--- config.mk ---
export PLATFORM = ihp-sg13g2
export DESIGN_NAME = lsp_cb0_quant
export DESIGN_NICKNAME = d
export VERILOG_FILES = /design/src/rtl/lsp_cb0_quant.sv
export SDC_FILE = /design/constraint.sdc
export NUM_CORES = 1
export LEC_CHECK = 0
export BUFFER_PORTS_ARGS = -buffer_cell sg13g2_buf_4
export CAP_MARGIN = 15
export CORE_ASPECT_RATIO = 0.75
export CORE_MARGIN = 20
export CORE_UTILIZATION = 44
export CTS_BUF_LIST = sg13g2_buf_2
export DETAILED_ROUTE_END_ITERATION = 12
export GPL_ROUTABILITY_DRIVEN = 0
export PLACE_DENSITY = 0.66
export SKIP_LAST_GASP = 1
export SLEW_MARGIN = 20
export SYNTH_ARGS = -nofsm -noshare
export SYNTH_HDL_FRONTEND = slang
export SYNTH_SLANG_ARGS = --single-unit
--- constraint.sdc ---
create_clock -name clk -period 4.1 [get_ports clk]
set_clock_uncertainty 0.1 [all_clocks]
set_input_delay 0.41 -clock clk [delete_from_list [all_inputs] [get_ports clk]]
set_output_delay 0.41 -clock clk [all_outputs]
set_load 0.02 [all_outputs]
--- src/rtl/lsp_cb0_quant.sv ---
// Nearest-neighbour quantizer for LSP codebook 0: scans 16 entries, one per cycle, 17-cycle latency.
// Optional squared-error metric enabled by defining LSP_CB0_SQERR_EN; default reports absolute error.
module lsp_cb0_quant #(
    parameter int N = 32
) (
    input  logic         clk,
    input  logic         rst,
    input  logic         start,
    input  logic [N-1:0] target,
    output logic         busy,
    output logic         done,
    output logic [3:0]   index,
    output logic [63:0]  min_err
);

    typedef enum logic [1:0] {
        S_IDLE   = 2'd0,
        S_SEARCH = 2'd1,
        S_DONE   = 2'd2
    } state_t;

    state_t       r_state;
    state_t       w_next;
    logic [N-1:0] r_target;
    logic [3:0]   r_addr;
    logic [63:0]  r_best_err;
    logic [3:0]   r_best_idx;
    logic         r_busy;
    logic         r_done;
    logic [3:0]   r_index;
    logic [63:0]  r_min_err;

    logic         w_accept;
    logic         w_search;
    logic         w_finish;
    logic [N-1:0] w_cb;
    logic [N:0]   w_diff;
    logic [N:0]   w_absd;
    logic [63:0]  w_err;

    // Codebook entry k is (225 + 25*k) with zero fraction bits.
    assign w_cb   = N'((32'd225 + 32'd25 * 32'(r_addr)) << 16);
    assign w_diff = {r_target[N-1], r_target} - {w_cb[N-1], w_cb};
    assign w_absd = w_diff[N] ? (~w_diff + 1'b1) : w_diff;

`ifdef LSP_CB0_SQERR_EN
    assign w_err = 64'(w_absd) * 64'(w_absd);
`else
    assign w_err = 64'(w_absd);
`endif

    always_ff @(posedge clk or posedge rst) begin
        if (rst) r_state <= S_IDLE;
        else     r_state <= w_next;
    end

    always_comb begin
        w_next = r_state;
        case (r_state)
            S_IDLE:   if (start) w_next = S_SEARCH;
            S_SEARCH: if (r_addr == 4'd15) w_next = S_DONE;
            S_DONE:   w_next = S_IDLE;
            default:  w_next = S_IDLE;
        endcase
    end

    always_comb begin
        w_accept = 1'b0;
        w_search = 1'b0;
        w_finish = 1'b0;
        case (r_state)
            S_IDLE:   w_accept = start;
            S_SEARCH: w_search = 1'b1;
            S_DONE:   w_finish = 1'b1;
            default:  ;
        endcase
    end

    always_ff @(posedge clk or posedge rst) begin
        if (rst) begin
            r_target   <= '0;
            r_addr     <= '0;
            r_best_err <= '1;
            r_best_idx <= '0;
            r_busy     <= 1'b0;
            r_done     <= 1'b0;
            r_index    <= '0;
            r_min_err  <= '0;
        end else begin
            r_busy <= (r_state != S_IDLE);
            r_done <= w_finish;
            if (w_accept) begin
                r_target   <= target;
                r_addr     <= '0;
                r_best_err <= '1;
                r_best_idx <= '0;
            end
            // Strict compare keeps the lowest index on ties.
            if (w_search) begin
                if (w_err < r_best_err) begin
                    r_best_err <= w_err;
                    r_best_idx <= r_addr;
                end
                r_addr <= r_addr + 4'd1;
            end
            if (w_finish) begin
                r_index   <= r_best_idx;
                r_min_err <= r_best_err;
            end
        end
    end

    assign busy    = r_busy;
    assign done    = r_done;
    assign index   = r_index;
    assign min_err = r_min_err;

endmodule

=== Word-level counts from Yosys, hierarchy flattened ===
Index checks and enable logic that the tools add are counted.
Widths: inputs -> output; s select.

* Output and inout bits: 70
* Register bits after elaboration: 176
* Logic and storage cells: 40
* Bits of input ports: 35

* Add/subtract/negate cells: 4
* Equal/unequal tests: 5
* $lt $le $gt $ge: 1
* Bitwise gates (word level): 1
* $mul: 1
* Muxes and demuxes: 15
* Reductions and logical operators: 4

{| class="wikitable"
|+ Operators by type and width
! cell !! count
|-
| $mux 64 || 3
|-
| $lt 33x64->1 || 1
|-
| $add 33x1->33 const B || 1
|-
| $mux 33 || 1
|-
| $not 33->33 || 1
|-
| $sub 32x27->33 || 1
|-
| $mux 4 || 5
|-
| $add 8x9->10 const A || 1
|-
| $mul 5x4->9 const A || 1
|-
| $add 4x1->4 const B || 1
|-
| $eq 4x4->1 const B || 1
|-
| $mux 2 || 2
|-
| $ne 2x2->1 const B || 2
|-
| $pmux 2 s2 || 1
|-
| $reduce_bool 2->1 || 2
|-
| $mux 1 || 3
|-
| $eq 2x1->1 const B || 1
|-
| $eq 2x2->1 const B || 1
|-
| $logic_not 2->1 || 1
|-
| $reduce_and 2->1 || 1
|}

=== Depth between registers and ports, before layout ===
Gate-level depths: netlist of run 1.

* Depth in word-level cells: 9
* Gate-level depth with buffers: 21
* Depth with buffers taken out: 14

=== Least setup slack after synthesis of run 1 ===
Ideal clock, no wire load.

* Path type: register to register
* Start point: register r_target[1]
* End point: register r_best_idx[2]
* Path slack: 1,161 ps
* Required time: 3,878 ps
* Setup time: 122 ps
* Data arrival time: 2,716 ps
* Cell stages (with the launch flop): 22
* Path buffers: 7
* Clock period less this slack: 2,939 ps
* Path through: dfrbpq_1 -> buf_4 -> nor4_2 -> buf_4 -> and2_1 -> buf_2 -> nand3_1 -> buf_4 -> nor4_2 -> and2_1 -> and4_1 -> nand4_1 -> buf_2 -> o21ai_1 -> nand2_1 -> xnor2_1 -> o21ai_1 -> a21o_1 -> a221oi_1 -> buf_8 -> buf_16 -> mux2_1

* Longest elaborated chain between the ends: 7

{| class="wikitable"
|+ RTL lines
! what !! line !! text
|-
| start, declared || 24 || <nowiki>logic [N-1:0] r_target;</nowiki>
|-
| start signal, assigned || 93 || <nowiki>r_target <= target;</nowiki>
|-
| $sub 32x27->33 (*) || 43 || <nowiki>assign w_diff = {r_target[N-1], r_target} - {w_cb[N-1], w_cb};</nowiki>
|-
| $not 33->33 || 44 || <nowiki>assign w_absd = w_diff[N] ? (~w_diff + 1'b1) : w_diff;</nowiki>
|-
| $add 33x1->33 || 44 ||
|-
| $mux 33 (*) || 44 ||
|-
| $lt 33x64->1 (*) || 100 || <nowiki>if (w_err < r_best_err) begin</nowiki>
|-
| $mux 4 (*) || 100 ||
|-
| $mux 4 (*) || 99 || <nowiki>if (w_search) begin</nowiki>
|-
| end signal, assigned || 102 || <nowiki>r_best_idx <= r_addr;</nowiki>
|-
| end, declared || 27 || <nowiki>logic [3:0] r_best_idx;</nowiki>
|}

Mark *: on every way between the ends. The rest lies on a longest branch, timed or not.
A chain may end at the register's enable or synchronous reset.

=== Final worst setup path of run 1 ===
* Start point: register r_addr[0]
* End point: register r_best_err[4]

* Longest elaborated chain between the ends: 9

{| class="wikitable"
|+ RTL lines
! what !! line !! text
|-
| start, declared || 25 || <nowiki>logic [3:0] r_addr;</nowiki>
|-
| start signal, assigned || 104 || <nowiki>r_addr <= r_addr + 4'd1;</nowiki>
|-
| $mul 5x4->9 (*) || 42 || <nowiki>assign w_cb = N'((32'd225 + 32'd25 * 32'(r_addr)) << 16);</nowiki>
|-
| $add 8x9->10 (*) || 42 ||
|-
| $sub 32x27->33 (*) || 43 ||
|-
| $not 33->33 || 44 ||
|-
| $add 33x1->33 || 44 ||
|-
| $mux 33 (*) || 44 ||
|-
| $lt 33x64->1 || 100 ||
|-
| $mux 64 (*) || 100 ||
|-
| $mux 64 (*) || 99 ||
|-
| end signal, assigned || 101 || <nowiki>r_best_err <= w_err;</nowiki>
|-
| end, declared || 26 || <nowiki>logic [63:0] r_best_err;</nowiki>
|}

Marked as above.

==> results of run 1 <==
## kinds of logic after synthesis
group	after synthesis
muxes	83
DFF	176
buffers and inverters	145
and+or+nand+nor	422
xor gates and xnor gates	62
AOI/OAI and AO/OA	271
## layout by cell type (no fill, tap or decap)
| cell type | synthesis | layout |
|---|---|---|
| a21o_1 | 44 | 44 |
| a21oi_1 | 50 | 50 |
| a21oi_2 | 2 | 2 |
| a221oi_1 | 19 | 19 |
| a22oi_1 | 18 | 18 |
| and2_1 | 41 | 41 |
| and3_1 | 5 | 5 |
| and4_1 | 7 | 7 |
| buf_1 | 67 | 119 |
| buf_2 | 17 | 52 |
| buf_4 | 12 | 104 |
| buf_8 | 5 | 1 |
| dfrbpq_1 | 176 | 176 |
| dlygate4sd3_1 | 0 | 32 |
| inv_1 | 40 | 56 |
| inv_2 | 1 | 1 |
| mux2_1 | 83 | 83 |
| nand2_1 | 133 | 133 |
| nand2_2 | 1 | 1 |
| nand2b_1 | 27 | 27 |
| nand2b_2 | 1 | 1 |
| nand3_1 | 30 | 30 |
| nand3b_1 | 6 | 6 |
| nand4_1 | 26 | 26 |
| nor2_1 | 50 | 50 |
| nor2_2 | 1 | 1 |
| nor2b_1 | 19 | 19 |
| nor3_1 | 33 | 33 |
| nor4_1 | 9 | 9 |
| nor4_2 | 3 | 3 |
| o21ai_1 | 138 | 138 |
| or2_1 | 11 | 11 |
| or3_1 | 9 | 9 |
| or4_1 | 10 | 10 |
| xnor2_1 | 43 | 43 |
| xor2_1 | 19 | 19 |
## layout make-up
cell class                 instances  area (um^2)
fill                            2342        20200
multi-input combinational        838         8940
sequential                       176         8620
timing repair buffer             259         2950
clock buffer                      49          445
inverter                          41          225
clock inverter                    16         87.1
## stage by stage
step	hold WS (ns)	setup WS, ns
global route	0.103	-0.00580
detailed placement	0.179	0.374
floorplan	0.169	0.392
global placement	0.177	0.485
CTS	0.00414	0.349
finish	0.148	0.338
## metal layers
metal,wire (um),track usage (%)
Metal2,17800,17.3
Metal3,18800,14.8
Metal4,847,0.0843
Metal5,21,0
## how the worst max path moves through the flow
stage / startpoint / endpoint / slack, ns / cells after the start
2_1_floorplan: rst / busy / 0.39 / 1
3_3_place_gp: r_addr[2] / r_best_err[16] / 0.49 / 18
3_5_place_dp: r_addr[0] / r_best_err[24] / 0.37 / 18
4_1_cts: r_addr[1] / r_best_err[24] / 0.35 / 20
5_1_grt: r_addr[1] / r_best_err[18] / -0.006 / 20
6_report: r_addr[0] / r_best_err[4] / 0.34 / 18
## timing repair
item                       CTS  global route
setup endpoints to repair    0            16
hold buffers                 3            29
hold endpoints to repair     3            29
setup buffers                0             2
resized for setup            0             2
## worst max-delay path, delay by kind of cell (launching register included)
kind | cells | cell delay, ns
and+or+nand+nor | 7 | 1.23
AOI/OAI and AO/OA | 5 | 0.93
buffers and inverters | 4 | 0.74
DFF | 1 | 0.24
xor gates and xnor gates | 1 | 0.20
muxes | 1 | 0.19
## state kept, by name, indices dropped and copies added (netlist names)
register,cells
r_state,2
done,1
min_err,64
r_target,32
index,4
r_best_idx,4
busy,1
r_best_err,64
r_addr,4
## synthesized netlist by cell type, drive strengths merged (33+ instances only)
library cell  instances
a21o                 44
a21oi                52
and2                 41
buf                 104
dfrbpq              176
inv                  41
mux2                 83
nand2               134
nor2                 51
nor3                 33
o21ai               138
xnor2                43
==> flow_metrics.tcl, run 1 <==
set metrics [dict create \
    hold_path_class "input pin to flop" \
    synth-seq-area-share_pct 45.7 \
    grt_pass1_wl_um 58600 \
    clkTransAtPathRegs_ns 0.10 \
    fp.dieH_um 219 \
    final_util_pct 51.3 \
    drv_fanout 1 \
    rr_endpoint "r_best_err[4]" \
    final_nets 1400 \
    cp-start-kind "flop" \
    ctsLongestPathBuffers 3 \
    overflow 0 \
    drv_slew 0 \
    worstPathArrival_ns 3.99 \
    syn_area_um2 18900 \
    taps 0 \
    antenna_found_initial 1 \
    min_period_ns 3.76 \
    synth_cells 1159 \
    postRouteWirelength_um 37500 \
    synth.avg_cell_area_um2 16.3 \
    min_period_over_period_pct 91.8 \
    route.detailed.drc 0 \
    track_usage_pct 7.99 \
    max_cap_viol_count 0 \
    boundaryPins 105 \
    insertion_delay_ns 0.47 \
    synthXorXnorAreaFrac_pct 4.77 \
    port_buffers 104 \
    ys_types 36 \
    grt_pass1_vias 9078 \
    dieArea_um2 61200 \
    min_path_cells 3 \
    synth_top_area_share_pct 45.7 \
    dp.cells 1280 \
    coreArea_um2 41500 \
    place_hpwl_um 29600 \
    antenna_left 0 \
    end_kind "flop" \
    rows 46 \
    r2r_setup_slack_ns 0.34 \
    cts_sinks 176 \
    worstPathCellList "buf_1 > nand3b_1 > a21oi_1 > or4_1 > nand4_1 > buf_1 > nand3_1 > and4_1 > nand4_1 > o21ai_1 > nand2_1 > xnor2_1 > o21ai_1 > a21o_1 > a221oi_1 > buf_1 > buf_1 > mux2_1" \
    dieWidth_um 279 \
    syn_nets 1194 \
    synth_comb_area_leader "simple AND/OR/NAND/NOR gates" \
    setup_viol 0 \
    totalNegativeSetupSlack_ns 0 \
    tritoncts "done" \
    wl_per_cell_um 27.2 \
    final_cells 1379 \
    drt-pass1-iter-count 5 \
    grt_start_max_net_pins 17 \
    fmax_mhz 266 \
    final_hold_viol_count 0 \
    num_vias 8744 \
    ys_ff_latch 176 \
    synthFlopType "dfrbpq_1" \
    synth_compound_area_share_pct 14.7 \
    cts_made_buffers 49 \
    status "finished with violations" \
    slowest_stage "o21ai_1" \
    cp.required_ns 4.33 \
    final_area_um2 21300 \
    worst_path_largest_cell_delay_ns 0.29 \
    cts_max_level 5 \
    whs_endpoint "r_best_err[30]" \
    cts-root-buf "buf_2" \
    synth_top_cells_by_area "dfrbpq_1 (46%), mux2_1 (8.0%), o21ai_1 (6.6%), nand2_1 (5.1%), xnor2_1 (3.3%)" \
    violations "fanout limit" \
    hp-start "start" \
    relSlewSlack_pct 82.7 \
    drive_above_1_share_pct 12.0 \
    syn_to_final_growth_pct 12.8 \
    r2r_cells 18 \
    worstSetupPathType "flop to flop" \
    synthSimpleGateAreaFrac_pct 20.0 \
    worst_pin_slew_ns 0.433 \
    drtIter0Drc 323 \
    yosys_warnings 1 \
    crit_top_cell "buf_1" \
    synthMuxAreaShare_pct 7.99 \
    path_max_fanout 8 \
    yosysTopAreaCell "dfrbpq_1" \
    antenna_cells 0 \
    vias_per_cell 6.34 \
    placed_area_um2 20200 \
    start_util_pct 45.5 \
    r2r-start "r_addr[0]" \
]
Power of run 1 is not shown: default switching activity piles up to over one toggle a cycle in this logic, so the estimate is an artifact.
==> run 2: changes to the inputs <==
==> constraint.sdc (replaced) <==
create_clock -name clk -period 4.1 [get_ports clk]
set_clock_uncertainty 0.1 [all_clocks]
set_input_delay 0 -clock clk [delete_from_list [all_inputs] [get_ports clk]]
set_output_delay 0 -clock clk [all_outputs]
set_load 0.02 [all_outputs]
==> run 2 against run 1 <==
  * The flow still finishes with violations (fanout limit)
  * Die area unchanged
  * Worst hold slack got worse by 0.096 ns
  * Sequential share of layout area fell by 1.2 points
  * Sequential cell count unchanged
  * Cell count rose by 3.6%
  * Cell area is 3.1% higher
  * First-iteration DRC count is 20% higher
  * Register-to-register slack got worse by 0.07 ns
  * Via count rose by 2.4%
  * Critical path depth is 7 higher
  * Non-clock buffer count is 49 higher
  * Setup slack worse by 0.070 ns
==> flow_metrics.tcl, run 2 (synthesized netlist as in run 1, its figures left out) <==
set metrics [dict create \
    cp-start-kind "flop" \
    postRouteWirelength_um 38200 \
    setup_viol 0 \
    r2r_setup_slack_ns 0.27 \
    final_cell_mix "dfrbpq_1 (176), o21ai_1 (138), nand2_1 (132)" \
    min_period_ns 3.83 \
    coreArea_um2 41500 \
    track_usage_pct 7.96 \
    final_nets 1449 \
    antenna_left 0 \
    drv_slew 0 \
    fmax_mhz 261 \
    preCtsSetupSlack_ns 0.280 \
    cp_num_buf_inv 12 \
    ctsLongestPathBuffers 3 \
    start_util_pct 45.5 \
    antenna_found_initial 1 \
    hold_path_class "input pin to flop" \
    tritoncts "done" \
    final_common_cell "dfrbpq_1" \
    dieWidth_um 279 \
    grt_pass1_wl_um 58600 \
    final_hold_viol_count 0 \
    port_buffers 104 \
    drt-pass1-iter-count 4 \
    insertion_delay_ns 0.46 \
    drtIter0Drc 388 \
    antenna_cells 0 \
    wl_per_cell_um 26.7 \
    slowest_stage "nand4_1" \
    boundaryPins 105 \
    route.detailed.drc 0 \
    drv_fanout 1 \
    rows 46 \
    rsz0062_at_grt "no" \
    worstPathArrival_ns 4.05 \
    cp.required_ns 4.32 \
    setup_ws_ns 0.268 \
    path_max_fanout 8 \
    grt_start_max_net_pins 17 \
    crit_top_cell "buf_1" \
    n_fill_cell 2358 \
    cts_sinks 176 \
    cts_made_buffers 49 \
    num_vias 8958 \
    taps 0 \
    cts-root-buf "buf_2" \
    place_hpwl_um 29300 \
    dieArea_um2 61200 \
    cp_top_family "buffers and inverters" \
    overflow 0 \
    worst_pin_slew_ns 0.447 \
    fp.dieH_um 219 \
    worstSetupPathType "flop to flop" \
    cts_max_level 5 \
    drive_above_1_share_pct 12.0 \
    max_cap_viol_count 0 \
    relSlewSlack_pct 82.2 \
    violations "fanout limit" \
    vias_per_cell 6.27 \
    multi_input_area_um2 8950 \
    totalNegativeSetupSlack_ns 0 \
    grt_pass1_vias 9083 \
    syn_to_final_growth_pct 16.3 \
    seqCellArea_um2 8620 \
    min_period_over_period_pct 93.5 \
    worst_path_largest_cell_delay_ns 0.26 \
    status "finished with violations" \
    end_kind "flop" \
    clkTransAtPathRegs_ns 0.07 \
]
==> run 2: cell types whose count changed in the layout (fill, tap and decap cells not counted), sizes merged <==
cell / change
dlygate4sd3: +33
buf: +16
==> run 2: metrics by stage <==
stage | utilization (%) | cell area (um^2) | std cells | hold slack [ns]
after floorplan | - | 18900 | 1159 | 0.0313
after global placement | 48.7 | 20200 | 1281 | 0.0945
after detailed placement | 48.7 | 20200 | 1281 | 0.0954
after CTS | 51.7 | 21500 | 1390 | 0.00156
after global routing | 52.9 | 21900 | 1428 | 0.00590
final | 52.9 | 21900 | 1428 | 0.0523
==> run 2: what timing repair did <==
item	CTS	global route
hold buffers	44	21
setup endpoints to repair	0	28
gates resized for setup	0	3
setup buffers	0	17
endpoints found under the hold margin	59	21
==> run 2: cell type report <==
cell class                      instances  area share [%]
Multi-Input combinational cell        838            40.8
Inverter                               41            1.03
Clock buffer                           49            2.03
Timing Repair Buffer                  308            16.5
Clock inverter                         16           0.397
Sequential cell                       176            39.3
==> run 2: worst register-to-register path: cells and delay by family (launching register included) <==
kind                   cells  stage delay, ns
buffers and inverters     12            1.38
AND/OR/NAND/NOR            7            1.01
AO/OA/AOI/OAI              5            0.81
flip-flops                 1            0.24
multiplexers               1            0.21
==> run 2: layer usage <==
layer	wire [um]	share of wire, %	up-vias	global-route usage (%)
Metal5	21	0.055	-	0
Metal1	-	-	4676	-
Metal3	18700	49	159	14.3
Metal2	18500	49	4121	17.6
Metal4	919	2.4	2	0.169
==> run 2: path summary, 6_finish.rpt <==
kind	from	to	depth (start not counted)
setup / recovery	r_addr[2]	r_best_err[8]	25
hold / removal	target[30]	r_target[30]	3
setup reg to reg	r_addr[2]	r_best_err[8]	25
hold reg to reg	min_err[27]	min_err[27]	2
max in group asynchronous	rst	min_err[59]	7
min in group asynchronous	rst	r_addr[1]	3
Power of run 2 is left out for the same reason.
